### src/rtl/lap_timer_core.sv
// rtl/lap_timer_core.sv - BCD stopwatch/countdown core with lap freeze and 8-digit multiplexed display
//
// Ports:
//   clk         single clock, rising edge
//   rst         asynchronous active-low reset
//   start       level input; each rising edge toggles run/stop
//   lap         level input; each rising edge toggles frozen/live display
//   clr         level input; rising edge zeroes (up) or presets (down) the time while stopped
//   mode        0 = count up, 1 = count down; taken only while stopped
//   preset      BCD hh:mm:ss:cc countdown load value, [31:28] = h_ten
//   seg_data    {a,b,c,d,e,f,g,dp}, active-high, registered
//   seg_com     active-low one-hot digit enable, bit 7 = leftmost, registered
//   running     high while counting
//   lap_active  high while the display shows the lap snapshot
//   done        one-cycle pulse when a countdown reaches zero
module lap_timer_core #(
  parameter int CLK_HZ   = 1000,
  parameter int SCAN_DIV = 1,
  parameter int HOUR_MAX = 23
) (
  input  logic        clk,
  input  logic        rst,
  input  logic        start,
  input  logic        lap,
  input  logic        clr,
  input  logic        mode,
  input  logic [31:0] preset,
  output logic [7:0]  seg_data,
  output logic [7:0]  seg_com,
  output logic        running,
  output logic        lap_active,
  output logic        done
);

  localparam int PRE_DIV = CLK_HZ / 100;
  localparam int PW = (PRE_DIV > 1) ? $clog2(PRE_DIV) : 1;
  localparam logic [PW-1:0] PRE_LAST = PW'(PRE_DIV - 1);
  localparam int SW = (SCAN_DIV > 1) ? $clog2(SCAN_DIV) : 1;
  localparam logic [SW-1:0] SCAN_LAST = SW'(SCAN_DIV - 1);
  localparam logic [7:0] HOUR_LAST = {4'(HOUR_MAX / 10), 4'(HOUR_MAX % 10)};
  // Largest legal value of each digit, in the same nibble layout as the time.
  localparam logic [31:0] DIGIT_MAX = 32'h9959_5999;

  // Ripple a +1 through cc, ss, mm; hours wrap after HOUR_LAST.
  function automatic logic [31:0] bcd_inc(input logic [31:0] t);
    logic [31:0] r;
    logic        carry;
    r     = t;
    carry = 1'b1;
    for (int i = 0; i < 6; i++) begin
      if (carry) begin
        if (t[i*4 +: 4] >= DIGIT_MAX[i*4 +: 4]) begin
          r[i*4 +: 4] = 4'd0;
        end else begin
          r[i*4 +: 4] = t[i*4 +: 4] + 4'd1;
          carry       = 1'b0;
        end
      end
    end
    if (carry) begin
      if (t[31:24] >= HOUR_LAST) begin
        r[31:24] = 8'h00;
      end else if (t[27:24] >= 4'd9) begin
        r[31:24] = {t[31:28] + 4'd1, 4'd0};
      end else begin
        r[27:24] = t[27:24] + 4'd1;
      end
    end
    return r;
  endfunction

  // Ripple a -1 with borrow; a zero digit reloads its maximum.
  function automatic logic [31:0] bcd_dec(input logic [31:0] t);
    logic [31:0] r;
    logic        borrow;
    r      = t;
    borrow = 1'b1;
    for (int i = 0; i < 6; i++) begin
      if (borrow) begin
        if (t[i*4 +: 4] == 4'd0) begin
          r[i*4 +: 4] = DIGIT_MAX[i*4 +: 4];
        end else begin
          r[i*4 +: 4] = t[i*4 +: 4] - 4'd1;
          borrow      = 1'b0;
        end
      end
    end
    // Hours never borrow below 00: an all-zero time stops the count first.
    if (borrow && (t[31:24] != 8'h00)) begin
      if (t[27:24] == 4'd0) begin
        r[31:24] = {t[31:28] - 4'd1, 4'd9};
      end else begin
        r[27:24] = t[27:24] - 4'd1;
      end
    end
    return r;
  endfunction

  function automatic logic [31:0] bcd_sat(input logic [31:0] t);
    logic [31:0] r;
    for (int i = 0; i < 8; i++) begin
      r[i*4 +: 4] = (t[i*4 +: 4] > DIGIT_MAX[i*4 +: 4]) ? DIGIT_MAX[i*4 +: 4] : t[i*4 +: 4];
    end
    return r;
  endfunction

  function automatic logic [7:0] seg_code(input logic [3:0] d);
    logic [7:0] s;
    case (d)
      4'd0:    s = 8'hFC;
      4'd1:    s = 8'h60;
      4'd2:    s = 8'hDA;
      4'd3:    s = 8'hF2;
      4'd4:    s = 8'h66;
      4'd5:    s = 8'hB6;
      4'd6:    s = 8'hBE;
      4'd7:    s = 8'hE0;
      4'd8:    s = 8'hFE;
      4'd9:    s = 8'hF6;
      default: s = 8'h00;
    endcase
    return s;
  endfunction

  logic          start_q, lap_q, clr_q;
  // Low for the first cycle after reset so a level already high is not an edge.
  logic          armed;
  logic          start_ev, lap_ev, clr_ev;
  logic [31:0]   tm, snap;
  logic [31:0]   clr_val, tm_after_clr, tm_step, disp;
  logic [PW-1:0] pre;
  logic          mode_r;
  logic          tick, clr_ok, reach_zero, start_blocked;
  logic [SW-1:0] scan_div;
  logic [2:0]    slot;
  logic [3:0]    digit;
  logic          dp;

  always_comb begin
    start_ev      = armed & start & ~start_q;
    lap_ev        = armed & lap & ~lap_q;
    clr_ev        = armed & clr & ~clr_q;
    clr_ok        = clr_ev & ~running;
    clr_val       = mode ? bcd_sat(preset) : 32'h0;
    // A start in the same cycle as clr sees the freshly loaded time.
    tm_after_clr  = clr_ok ? clr_val : tm;
    start_blocked = mode & (tm_after_clr == 32'h0);
    tick          = running & (pre == PRE_LAST);
    tm_step       = mode_r ? bcd_dec(tm) : bcd_inc(tm);
    reach_zero    = tick & mode_r & (tm_step == 32'h0);
    disp          = lap_active ? snap : tm;
    // Slot 0 is the leftmost digit, i.e. the top nibble.
    digit         = disp[{~slot, 2'b00} +: 4];
    dp            = slot[0] & (slot != 3'd7);
  end

  always_ff @(posedge clk or negedge rst) begin
    if (!rst) begin
      start_q    <= 1'b0;
      lap_q      <= 1'b0;
      clr_q      <= 1'b0;
      armed      <= 1'b0;
      tm         <= 32'h0;
      snap       <= 32'h0;
      pre        <= '0;
      mode_r     <= 1'b0;
      running    <= 1'b0;
      lap_active <= 1'b0;
      done       <= 1'b0;
    end else begin
      start_q <= start;
      lap_q   <= lap;
      clr_q   <= clr;
      armed   <= 1'b1;
      done    <= reach_zero;

      // Direction is frozen for the duration of a run.
      if (!running) mode_r <= mode;

      if (clr_ok)    tm <= clr_val;
      else if (tick) tm <= tm_step;

      if (clr_ok)       pre <= '0;
      else if (running) pre <= (pre == PRE_LAST) ? '0 : pre + 1'b1;

      if (reach_zero) begin
        running <= 1'b0;
      end else if (start_ev) begin
        if (running)             running <= 1'b0;
        else if (!start_blocked) running <= 1'b1;
      end

      if (clr_ok) begin
        lap_active <= 1'b0;
      end else if (lap_ev) begin
        if (lap_active) begin
          lap_active <= 1'b0;
        end else begin
          snap       <= tm;
          lap_active <= 1'b1;
        end
      end
    end
  end

  always_ff @(posedge clk or negedge rst) begin
    if (!rst) begin
      scan_div <= '0;
      slot     <= 3'd0;
      seg_com  <= 8'hFF;
      seg_data <= 8'h00;
    end else begin
      if (scan_div == SCAN_LAST) begin
        scan_div <= '0;
        slot     <= slot + 3'd1;
      end else begin
        scan_div <= scan_div + 1'b1;
      end
      seg_com  <= ~(8'h80 >> slot);
      seg_data <= seg_code(digit) | {7'b0, dp};
    end
  end

endmodule
### config.mk
export PLATFORM = asap7
export DESIGN_NAME = lap_timer_core
export DESIGN_NICKNAME = d
export VERILOG_FILES = /design/src/rtl/lap_timer_core.sv
export SDC_FILE = /design/constraint.sdc
export NUM_CORES = 1
export LEC_CHECK = 0
export ABC_CLOCK_PERIOD_IN_PS = 360
export BUFFER_PORTS_ARGS = -buffer_cell BUFx2_ASAP7_75t_R
export CORE_UTILIZATION = 55
export CORNER = BC
export DETAILED_ROUTE_END_ITERATION = 8
export MAX_ROUTING_LAYER = M5
export PLACE_DENSITY = 0.78
export SLEW_MARGIN = 40
export SYNTH_ARGS = -nofsm -noshare
export SYNTH_HDL_FRONTEND = slang
export SYNTH_SLANG_ARGS = --single-unit
### constraint.sdc
# times in ps, capacitances in fF
create_clock -name clk -period 360 [get_ports clk]
set_input_delay 54 -clock clk [delete_from_list [all_inputs] [get_ports clk]]
set_output_delay 54 -clock clk [all_outputs]
set_load 1 [all_outputs]
==> metrics.csv, run 1 <==
metric,value,unit
outcome,completed,
skew,3.857,ps
rsz0062_at_grt,false,
grt-ovfl-total,0,
ys_ff_latch,95,
ys.flop_type,DFFASRHQNx1,
route.detailed.drc,0,
antenna_left,0,
fp.dieH,15.93,microns
clock.fmax,3019,MHz
yosys_warnings,1,
grt_pass1_vias,7319,
p_leak,0.06300,uW
syn_area,106.7,sq um
drive_gt1_frac,0.2967,
powerDensity,20650,mW/mm^2
rows,51,
tritoncts,built,
htree_levels,3,
crit_path_end_kind,register,
yosysUniqueCellTypes,41,
placedCellCount,1058,
gp_congestion,0.7129,
grt_pass1_wl,3792,microns
seq_area_frac_synth,0.3375,
stdcell_count,1076,
drt_iter0_markers,237,
startpoint_type,register,
die-area,253.7,sq um
post-dp-hpwl,1823,microns
firstDrtPassIters,4,
async_flop_share,1.000,
pre_cts_ws,37.29,ps
yosysTopAreaCellShare,0.3375,
clock-sinks,95,
area_growth,10.02,%
finalSetupViolCount,0,
fp.dieW,15.93,microns
min_period_over_period,0.9200,
synth_top_area_cell,DFFASRHQNx1,
num_antenna_cells,0,
ff2ff_setup_slack,29,ps
postSynthAreaPerCell,0.1267,sq um
clk_pin_slew_worst_paths,22,ps
port-buffer-count,56,
hold_viol,0,
synth_common_cells,"DFFASRHQNx1, INVx1, NAND2x1, OA21x2, AO21x1",
insertion_delay,50,ps
peakVddDrop,4.617,mV
criticalPathCategory,reg -> reg,
cts_buffer_depth,2,
track_usage,0.1540,
num-nets-final,1007,
core_area,191.1,sq um
cts_root_buffer,BUFx4,
fin_tns_setup,0,ps
hold_end,start_q$_DFF_PN0_,
yosys-top-cells-area,"DFFASRHQNx1, NAND2x1, OA211x2",
synth_cells,842,
worst_pin_slew,142.2,ps
viasPerCell,7.891,
worst_slack,28.79,ps
hold_start,start,
cts_buffers,9,
slew_viol_final,0,
timing.rr.end,running$_DFFE_PN0P_,
postRouteWirelength,2417,microns
vias,8491,
yosysMostFrequentCell,DFFASRHQNx1,
min_path_cells,1,
drv_cap,0,
crit_fanout,10,
grt_max_degree,47,
period_needed,331.2,ps
wl_per_cell,2.246,microns
rr_worst_depth,9,
arrival,375,ps
pin_count,57,
relSlewSlack,0.5557,
initial_core_util,0.5583,
fillers,1070,
r2r-start,tm[3]$_DFFE_PN0P_,
hold_path.class,in -> reg,
required,404,ps
## flip-flops by register name, indices dropped and copies added (netlist names), 3 cells and up
name	count
tm	32
pre	4
slot	3
seg_data	8
snap	32
seg_com	8
## cell families after synthesis
kind of cell              count (synthesis)  synth area share
and+or+nand+nor                         300            0.2655
AOI/OAI and AO/OA                       280            0.2961
buffers and inverters                   158           0.08841
DFF                                      95            0.3375
xor gates and xnor gates                  8           0.01203
other                                     1         0.0004099
## per-stage QoR
stage	total power (uW)	hold WS [ps]	instance area, sq um	util
2_1_floorplan	2004	28.21	110.9	-
3_3_place_gp	2152	38.58	115.2	0.6027
3_5_place_dp	2162	39.15	115.2	0.6027
4_1_cts	2412	0.6008	117.2	0.6135
5_1_grt	2504	0.8509	117.4	0.6143
6_report	2424	2.635	117.4	0.6143
## layout by cell type, fill, tap and decap left out, types with 4 or more instances in the layout
master       count
AND5x1           6
AO221x1          8
OR2x2           18
OA211x2         57
AOI211x1         7
OR5x1            7
OR4x1           18
DFFASRHQNx1     95
AO32x1          12
BUFx3           32
AND3x1          44
OA21x2          64
AOI21x1         37
XOR2x2           4
AND4x1          25
XNOR2x2          4
AO31x2           4
BUFx2           59
INVx1           89
NOR2x1          36
AND2x2          19
OAI21x1         16
AO21x1          63
NAND2x1         82
TIEHIx1         96
OR3x1           33
BUFx4            9
## worst max-delay path, stage by stage (launching register included)
cell         delay [ps]
DFFASRHQNx1          62
AND4x1               44
AND4x1               53
AND3x2               35
OA21x2               19
OA211x2              22
AND5x2               27
AND5x1               31
AO32x1               20
OAI21x1               8
## worst max-delay path by stage
stage / start / end / slack (ps) / depth (start not counted)
after CTS: tm[3]$_DFFE_PN0P_ / running$_DFFE_PN0P_ / 33 / 9
after floorplan: tm[2]$_DFFE_PN0P_ / running$_DFFE_PN0P_ / 72 / 11
after global routing: tm[3]$_DFFE_PN0P_ / running$_DFFE_PN0P_ / 23 / 9
after detailed placement: tm[3]$_DFFE_PN0P_ / running$_DFFE_PN0P_ / 37 / 9
after global placement: tm[3]$_DFFE_PN0P_ / running$_DFFE_PN0P_ / 42 / 9
final: tm[3]$_DFFE_PN0P_ / running$_DFFE_PN0P_ / 29 / 9
## power by group
part	switching [uW]	internal, uW
registers	177	602
logic	728	660
clock network	147	110
total	1050	1370
## area by class of cell
class / instances / area [sq um] / share of cell area
well taps: 102 / 2.974 / 0.02534
tie cells: 96 / 4.199 / 0.03577
clock buffers: 12 / 1.458 / 0.01242
inverters: 89 / 3.893 / 0.03316
flip-flops and latches: 95 / 36.01 / 0.3068
repair buffers: 90 / 7.028 / 0.05987
clock inverters: 4 / 0.6124 / 0.005217
multi-input cells: 588 / 61.21 / 0.5214
## what timing repair did
item	CTS	global route
hold buffers	0	2
setup buffers	0	0
resized for setup	0	0
hold endpoints to repair	0	2
## routing by layer
layer | up-vias | track usage | routed length (microns)
M7 | - | - | 0
M6 | 0 | - | 0
M5 | 0 | 0.02212 | 34
M4 | 29 | 0.02272 | 307
M3 | 629 | 0.2267 | 1161
M2 | 4679 | 0.3079 | 914
M1 | 3154 | - | -
Note: power is estimated with default switching activity, not from simulation.
==> run 2: changes to the inputs <==
--- a/config.mk
+++ b/config.mk
@@ -5,14 +5,16 @@
 export SDC_FILE = /design/constraint.sdc
 export NUM_CORES = 1
 export LEC_CHECK = 0
+export ABC_AREA = 1
 export ABC_CLOCK_PERIOD_IN_PS = 360
 export BUFFER_PORTS_ARGS = -buffer_cell BUFx2_ASAP7_75t_R
 export CORE_UTILIZATION = 55
 export CORNER = BC
 export DETAILED_ROUTE_END_ITERATION = 8
 export MAX_ROUTING_LAYER = M5
-export PLACE_DENSITY = 0.78
+export PLACE_DENSITY = 0.77
 export SLEW_MARGIN = 40
 export SYNTH_ARGS = -nofsm -noshare
 export SYNTH_HDL_FRONTEND = slang
 export SYNTH_SLANG_ARGS = --single-unit
+export TNS_END_PERCENT = 5
==> run 2 against run 1 <==
Cell count increased by 22%. Setup slack got worse by 7.9 ps. Combinational power grew 35%. Design area up 16%. Critical path depth increased by 7. Global-route usage decreased by 0.59 points. Largest power group unchanged. Highest routed layer unchanged.
==> metrics.csv, run 2 <==
metric,value,unit,change
drt_iter0_markers,191,,-19%
cts_buffer_depth,2,,unchanged
p_leak,0.07442,uW,+18%
rows,55,,+7.8%
worst_pin_slew,148.1,ps,+5.941 ps
async_flop_share,1.000,,unchanged
r2r-start,tm[9]$_DFFE_PN0P_,,
route.detailed.drc,0,,unchanged
htree_levels,3,,unchanged
cts_hold_buf,3,,+3
yosys-top-cells-area,"DFFASRHQNx1, NAND2x1, NOR2x1",,
yosysUniqueCellTypes,40,,-2.4%
num-nets-final,1239,,+23%
vias,9327,,+9.8%
synth_adder_area_share,0,,unchanged
synth_xor_area_frac,0.02730,,+0.01528
arrival,378,ps,+2 ps
post-dp-hpwl,2053,microns,+13%
gp_congestion,0.6927,,-2.8%
clock-sinks,95,,unchanged
pin_count,57,,unchanged
outcome,completed,,
skew,6.040,ps,+2.183 ps
yosysMostFrequentCell,INVx1,,
track_usage,0.1482,,-0.005868
fin_tns_setup,0,ps,unchanged
cts_root_buffer,BUFx4,,
clock.fmax,2949,MHz,-2.3%
synth_compound_area_frac,0.2754,,-0.02071
initial_core_util,0.5573,,-0.001011
crit_path_end_kind,register,,
layout_commonest_cell,INVx1,,
yosys_warnings,1,,unchanged
drv_cap,0,,unchanged
wl_per_cell,2.028,microns,-9.7%
core_area,221.3,sq um,+16%
tritoncts,built,,
antenna_left,0,,unchanged
ys.flop_type,DFFASRHQNx1,,
synth_common_cells,"INVx1, NAND2x1, NOR2x1, AO21x1, DFFASRHQNx1",,
finalSetupViolCount,0,,unchanged
fp.dieH,16.98,microns,+6.6%
pre_cts_ws,31.74,ps,-5.543 ps
rr_worst_depth,16,,+7
cts_buffers,9,,unchanged
postRouteWirelength,2669,microns,+10%
power.total,2799,uW,+15%
synth_comb_area_leader,simple AND/OR/NAND/NOR gates,,
grt_pass1_vias,8394,,+15%
die-area,288.2,sq um,+14%
fp.dieW,16.98,microns,+6.6%
powerDensity,20550,mW/mm^2,-0.52%
reg_top3,"snap: 32 flops, tm: 32 flops",,
hold_viol,0,,unchanged
relSlewSlack,0.5371,,-0.01857
syn_area,123.3,sq um,+16%
hold_path.class,in -> async,,
criticalPathCategory,reg -> reg,,
period_needed,339.1,ps,+7.893 ps
timing.rr.end,running$_DFFE_PN0P_,,
rsz0062_at_grt,false,,
seq_area_frac_synth,0.2920,,-0.04556
startpoint_type,register,,
worst_slack,20.90,ps,-7.893 ps
port-buffer-count,56,,unchanged
slew_viol_final,0,,unchanged
synth_top_area_cell,DFFASRHQNx1,,
yosysTopAreaCellShare,0.2920,,-0.04556
cts-resized-gates,0,,unchanged
grt-ovfl-total,0,,unchanged
grt_pass1_wl,4215,microns,+11%
postSynthAreaPerCell,0.1161,sq um,-8.3%
clk_pin_slew_worst_paths,28,ps,+5 ps
ff2ff_setup_slack,21,ps,-8 ps
insertion_delay,53,ps,+3 ps
synth_cells,1062,,+26%
firstDrtPassIters,4,,unchanged
crit_fanout,6,,-4
synth_simple_gate_area_frac,0.3112,,+0.04572
grt_max_degree,96,,+100%
layout_common_cells,"INVx1, NAND2x1, NOR2x1",,
ys_ff_latch,95,,unchanged
area_growth,10.44,%,
viasPerCell,7.087,,-10%
num_antenna_cells,0,,unchanged
peakVddDrop,5.715,mV,+24%
postCtsSetupRepairBufs,0,,unchanged
min_period_over_period,0.9419,,+0.02192
required,398,ps,-6 ps
drive_gt1_frac,0.1990,,-0.09771
-- run 2: worst max path at each step --
stage	startpoint	endpoint	depth (start not counted)
2_1_floorplan	tm[1]$_DFFE_PN0P_	running$_DFFE_PN0P_	16
3_3_place_gp	tm[9]$_DFFE_PN0P_	running$_DFFE_PN0P_	16
3_5_place_dp	tm[9]$_DFFE_PN0P_	running$_DFFE_PN0P_	16
4_1_cts	tm[9]$_DFFE_PN0P_	running$_DFFE_PN0P_	16
5_1_grt	tm[9]$_DFFE_PN0P_	running$_DFFE_PN0P_	16
6_report	tm[9]$_DFFE_PN0P_	running$_DFFE_PN0P_	16
-- run 2: area by class of cell --
cell class	instances	area, sq um
tap	110	3.208
clock buffer	9	0.9185
sequential	95	36.01
fill	1200	85.10
inverter	154	6.838
multi-input combinational	754	75.73
tie	96	4.199
clock inverter	7	1.866
timing repair buffer	91	7.450
-- run 2: logic make-up after synthesis --
kind of cell / Yosys count
simple gates: 410
compound gates: 323
buf+inv: 212
flops: 95
xor+xnor: 21
other cells: 1
-- run 2: per-layer routing --
metal  vias to the layer above  track usage  wire, microns
M6                           0            -              0
M4                          38      0.02035            291
M2                        5062       0.2819           1022
M3                         614       0.2369           1332
M1                        3613            -              -
M7                           -            -              0
M5                           0      0.01197             22
-- run 2: metrics by stage --
step	hold WS (ps)	cells	instance area, sq um	util
floorplan	28.21	1157	127.5	-
global placement	43.84	1296	132.9	0.6005
detailed placement	44.61	1296	132.9	0.6005
CTS	9.383	1315	135.9	0.6140
global route	6.706	1316	136.2	0.6155
finish	7.719	1316	136.2	0.6155
-- run 2: where the power goes --
part | internal, uW | switching (uW)
Combinational | 774 | 1100
Clock | 84.5 | 176
Sequential | 535 | 132
Total | 1390 | 1410
-- run 2: worst max-delay path: stages (launching register included) --
cell and delay [ps]:
DFFASRHQNx1 64, NAND2x1 25, NOR2x1 22, NAND2x1 27
NOR2x1 26, INVx1 13, NOR2x1 24, NAND2x1 20
AND2x2 17, NOR2x1 9, AOI21x1 15, INVx2 11
NOR2x1 10, NAND2x1 8, OAI21x1 10, NAND2x1 10
NAND2x2 10
==> run 3: changes to the inputs <==
--- a/config.mk
+++ b/config.mk
@@ -10,9 +10,12 @@
 export BUFFER_PORTS_ARGS = -buffer_cell BUFx2_ASAP7_75t_R
 export CORE_UTILIZATION = 55
 export CORNER = BC
+export CTS_BUF_LIST = BUFx8_ASAP7_75t_R BUFx16f_ASAP7_75t_R
 export DETAILED_ROUTE_END_ITERATION = 8
+export GPL_TIMING_DRIVEN = 0
 export MAX_ROUTING_LAYER = M5
 export PLACE_DENSITY = 0.77
+export SETUP_SLACK_MARGIN = 50.0
 export SLEW_MARGIN = 40
 export SYNTH_ARGS = -nofsm -noshare
 export SYNTH_HDL_FRONTEND = slang
==> run 3 against run 2 <==
Maximum frequency is 12% higher. Cell count grew 4.9%. Global-route usage grew 0.78 points. Critical path type unchanged. Highest routed layer unchanged.
==> metrics.csv, run 3 (synthesized netlist as in run 2, its figures left out) <==
metric,value,unit,change
rr_worst_depth,16,,unchanged
clk_pin_slew_worst_paths,18,ps,-9 ps
drt_iter0_markers,192,,+0.52%
track_usage,0.1560,,+0.007825
clock.fmax,3308,MHz,+12%
cts_buffers,9,,unchanged
required,392,ps,-7 ps
grt_pass1_vias,8469,,+0.89%
relSlewSlack,0.6974,,+0.1603
min_period_over_period,0.8398,,-0.1021
worst_slack,57.67,ps,+36.77 ps
layout_common_cells,"INVx1, NOR2x1, AO21x1",,
layout_commonest_cell,INVx1,,
worstPathCellList,BUFx3 > NAND2x2 > OAI21x1 > NOR2x2 > NAND3x2 > BUFx6f > NOR3x2 > NOR2x2 > AOI21x1 > NAND2x1 > NOR2x1 > NAND2x1 > NOR2x1 > AOI21x1 > NAND2x1 > NAND2x2,,
hold_viol,0,,unchanged
cp.depth,16,,unchanged
wl_per_cell,2.073,microns,+2.2%
insertion_delay,45,ps,-8 ps
cp_slowest_cell,DFFASRHQNx1,,
min_path_cells,1,,
htree_levels,3,,unchanged
clock-sinks,95,,unchanged
outcome,completed,,
area_growth,16.88,%,
wl_m3,1456,microns,+9.3%
fillers,1184,,-1.3%
grt_pass1_wl,4335,microns,+2.8%
wl_m2,1054,microns,+3.1%
r2r-start,tm[5]$_DFFE_PN0P_,,
tritoncts,built,,
dr_wl_m4,303,microns,+4.1%
finalSetupViolCount,0,,unchanged
post-dp-hpwl,2230,microns,+8.6%
startpoint_type,register,,
antenna_left,0,,unchanged
crit_fanout,11,,+5
fin_tns_setup,0,ps,unchanged
cts_buffer_depth,2,,unchanged
num_antenna_cells,0,,unchanged
port-buffer-count,56,,unchanged
grt_max_degree,35,,-64%
cts_root_buffer,BUFx8,,
power.total,3029,uW,+8.2%
critPathMaxStageDelay,41,ps,-23 ps
peakVddDrop,6.211,mV,+8.7%
fp.dieH,16.98,microns,unchanged
die-area,288.2,sq um,unchanged
worst-path-buf-inv,2,,unchanged
fp.dieW,16.98,microns,unchanged
grt-ovfl-total,0,,unchanged
arrival,334,ps,-43 ps
p_leak,0.08279,uW,+11%
drive_gt1_frac,0.2622,,+0.06320
vias,9679,,+3.8%
gp_congestion,0.6612,,-4.5%
rows,55,,unchanged
skew,4.237,ps,-1.803 ps
pre_cts_ws,19.38,ps,-12.37 ps
firstDrtPassIters,4,,unchanged
slew_viol_final,0,,unchanged
crit_path_end_kind,register,,
core_area,221.3,sq um,unchanged
route.detailed.drc,0,,unchanged
cp_top_family,simple AND/OR/NAND/NOR gates,,
hold_start,lap,,
rsz0062_at_grt,false,,
viasPerCell,7.014,,-1.0%
hold_path.class,in -> reg,,
powerDensity,21010,mW/mm^2,+2.2%
reg_top3,"snap: 32 flops, tm: 32 flops",,
postRouteWirelength,2861,microns,+7.2%
period_needed,302.3,ps,-36.77 ps
worst_pin_slew,96.82,ps,-51.30 ps
initial_core_util,0.5573,,unchanged
criticalPathCategory,reg -> reg,,
crit_top_cell,NAND2x1,,
drv_cap,0,,unchanged
pin_count,57,,unchanged
startpoint,tm[5]$_DFFE_PN0P_,,
num-nets-final,1303,,+5.2%
-- run 3: changes by cell type in the layout (fill, tap and decap cells not counted), moves of 8 or more --
cell and change:
BUFx3 +16, BUFx2 +36, NAND2x1 -14, BUFx8 +9
NAND2x2 +14, BUFx4 -8
-- run 3: power breakdown --
group          switching (uW)  total (uW)  internal [uW]
logic                    1210        2080            867
registers                98.1         635            537
clock network             177         313            136
-- run 3: path summary, 6_finish.rpt --
kind / to / slack [ps]
worst max-delay path: running$_DFFE_PN0P_ / 58
worst min-delay path: lap_q$_DFF_PN0_ / 7
worst max register to register: running$_DFFE_PN0P_ / 58
worst min register to register: slot[0]$_DFF_PN0_ / 42
max in group asynchronous: seg_com[2]$_DFF_PN1_ / 248
min in group asynchronous: tm[4]$_DFFE_PN0P_ / 14
-- run 3: layer usage --
metal | up-vias | track usage | part of all wire
M7 | - | - | 0
M6 | 0 | - | 0
M5 | 0 | 0.01838 | 0.016
M4 | 37 | 0.02489 | 0.11
M3 | 588 | 0.2499 | 0.51
M2 | 5315 | 0.2882 | 0.37
M1 | 3739 | - | -
-- run 3: worst register-to-register path, stage delays in order, from the launching register on --
cell and delay (ps):
DFFASRHQNx1 41, BUFx3 20, NAND2x2 15, OAI21x1 22
NOR2x2 18, NAND3x2 18, BUFx6f 21, NOR3x2 24
NOR2x2 19, AOI21x1 11, NAND2x1 17, NOR2x1 13
NAND2x1 12, NOR2x1 11, AOI21x1 10, NAND2x1 11
NAND2x2 9
-- run 3: cell type report --
cell class                      instances  area (sq um)  share of cell area
Buffer                                 58         4.928             0.03418
Clock buffer                            9         1.575             0.01092
Clock inverter                          7         1.648             0.01143
Inverter                              154         6.955             0.04824
Multi-Input combinational cell        755         77.51              0.5376
Sequential cell                        95         36.01              0.2498
Tap cell                              110         3.208             0.02225
Tie cell                               96         4.199             0.02913
Timing Repair Buffer                   96         8.136             0.05643
-- run 3: through the flow --
| stage | utilization | hold WS [ps] | std cells | cell area [sq um] |
|---|---|---|---|---|
| 2_1_floorplan | - | 28.21 | 1157 | 127.5 |
| 3_3_place_gp | 0.6090 | 43.43 | 1323 | 134.8 |
| 3_5_place_dp | 0.6121 | 44.64 | 1325 | 135.5 |
| 4_1_cts | 0.6370 | 6.563 | 1356 | 141.0 |
| 5_1_grt | 0.6514 | 3.641 | 1380 | 144.2 |
| 6_report | 0.6514 | 6.960 | 1380 | 144.2 |
-- run 3: repair_timing --
item / 4_1_cts / 5_1_grt
setup endpoints to repair: 4 / 2
cloned: 0 / 1
gates resized for setup: 17 / 25
pin swaps: 5 / 13
hold buffers: 0 / 0
endpoints found under the hold margin: 0 / 0
setup buffers: 15 / 23
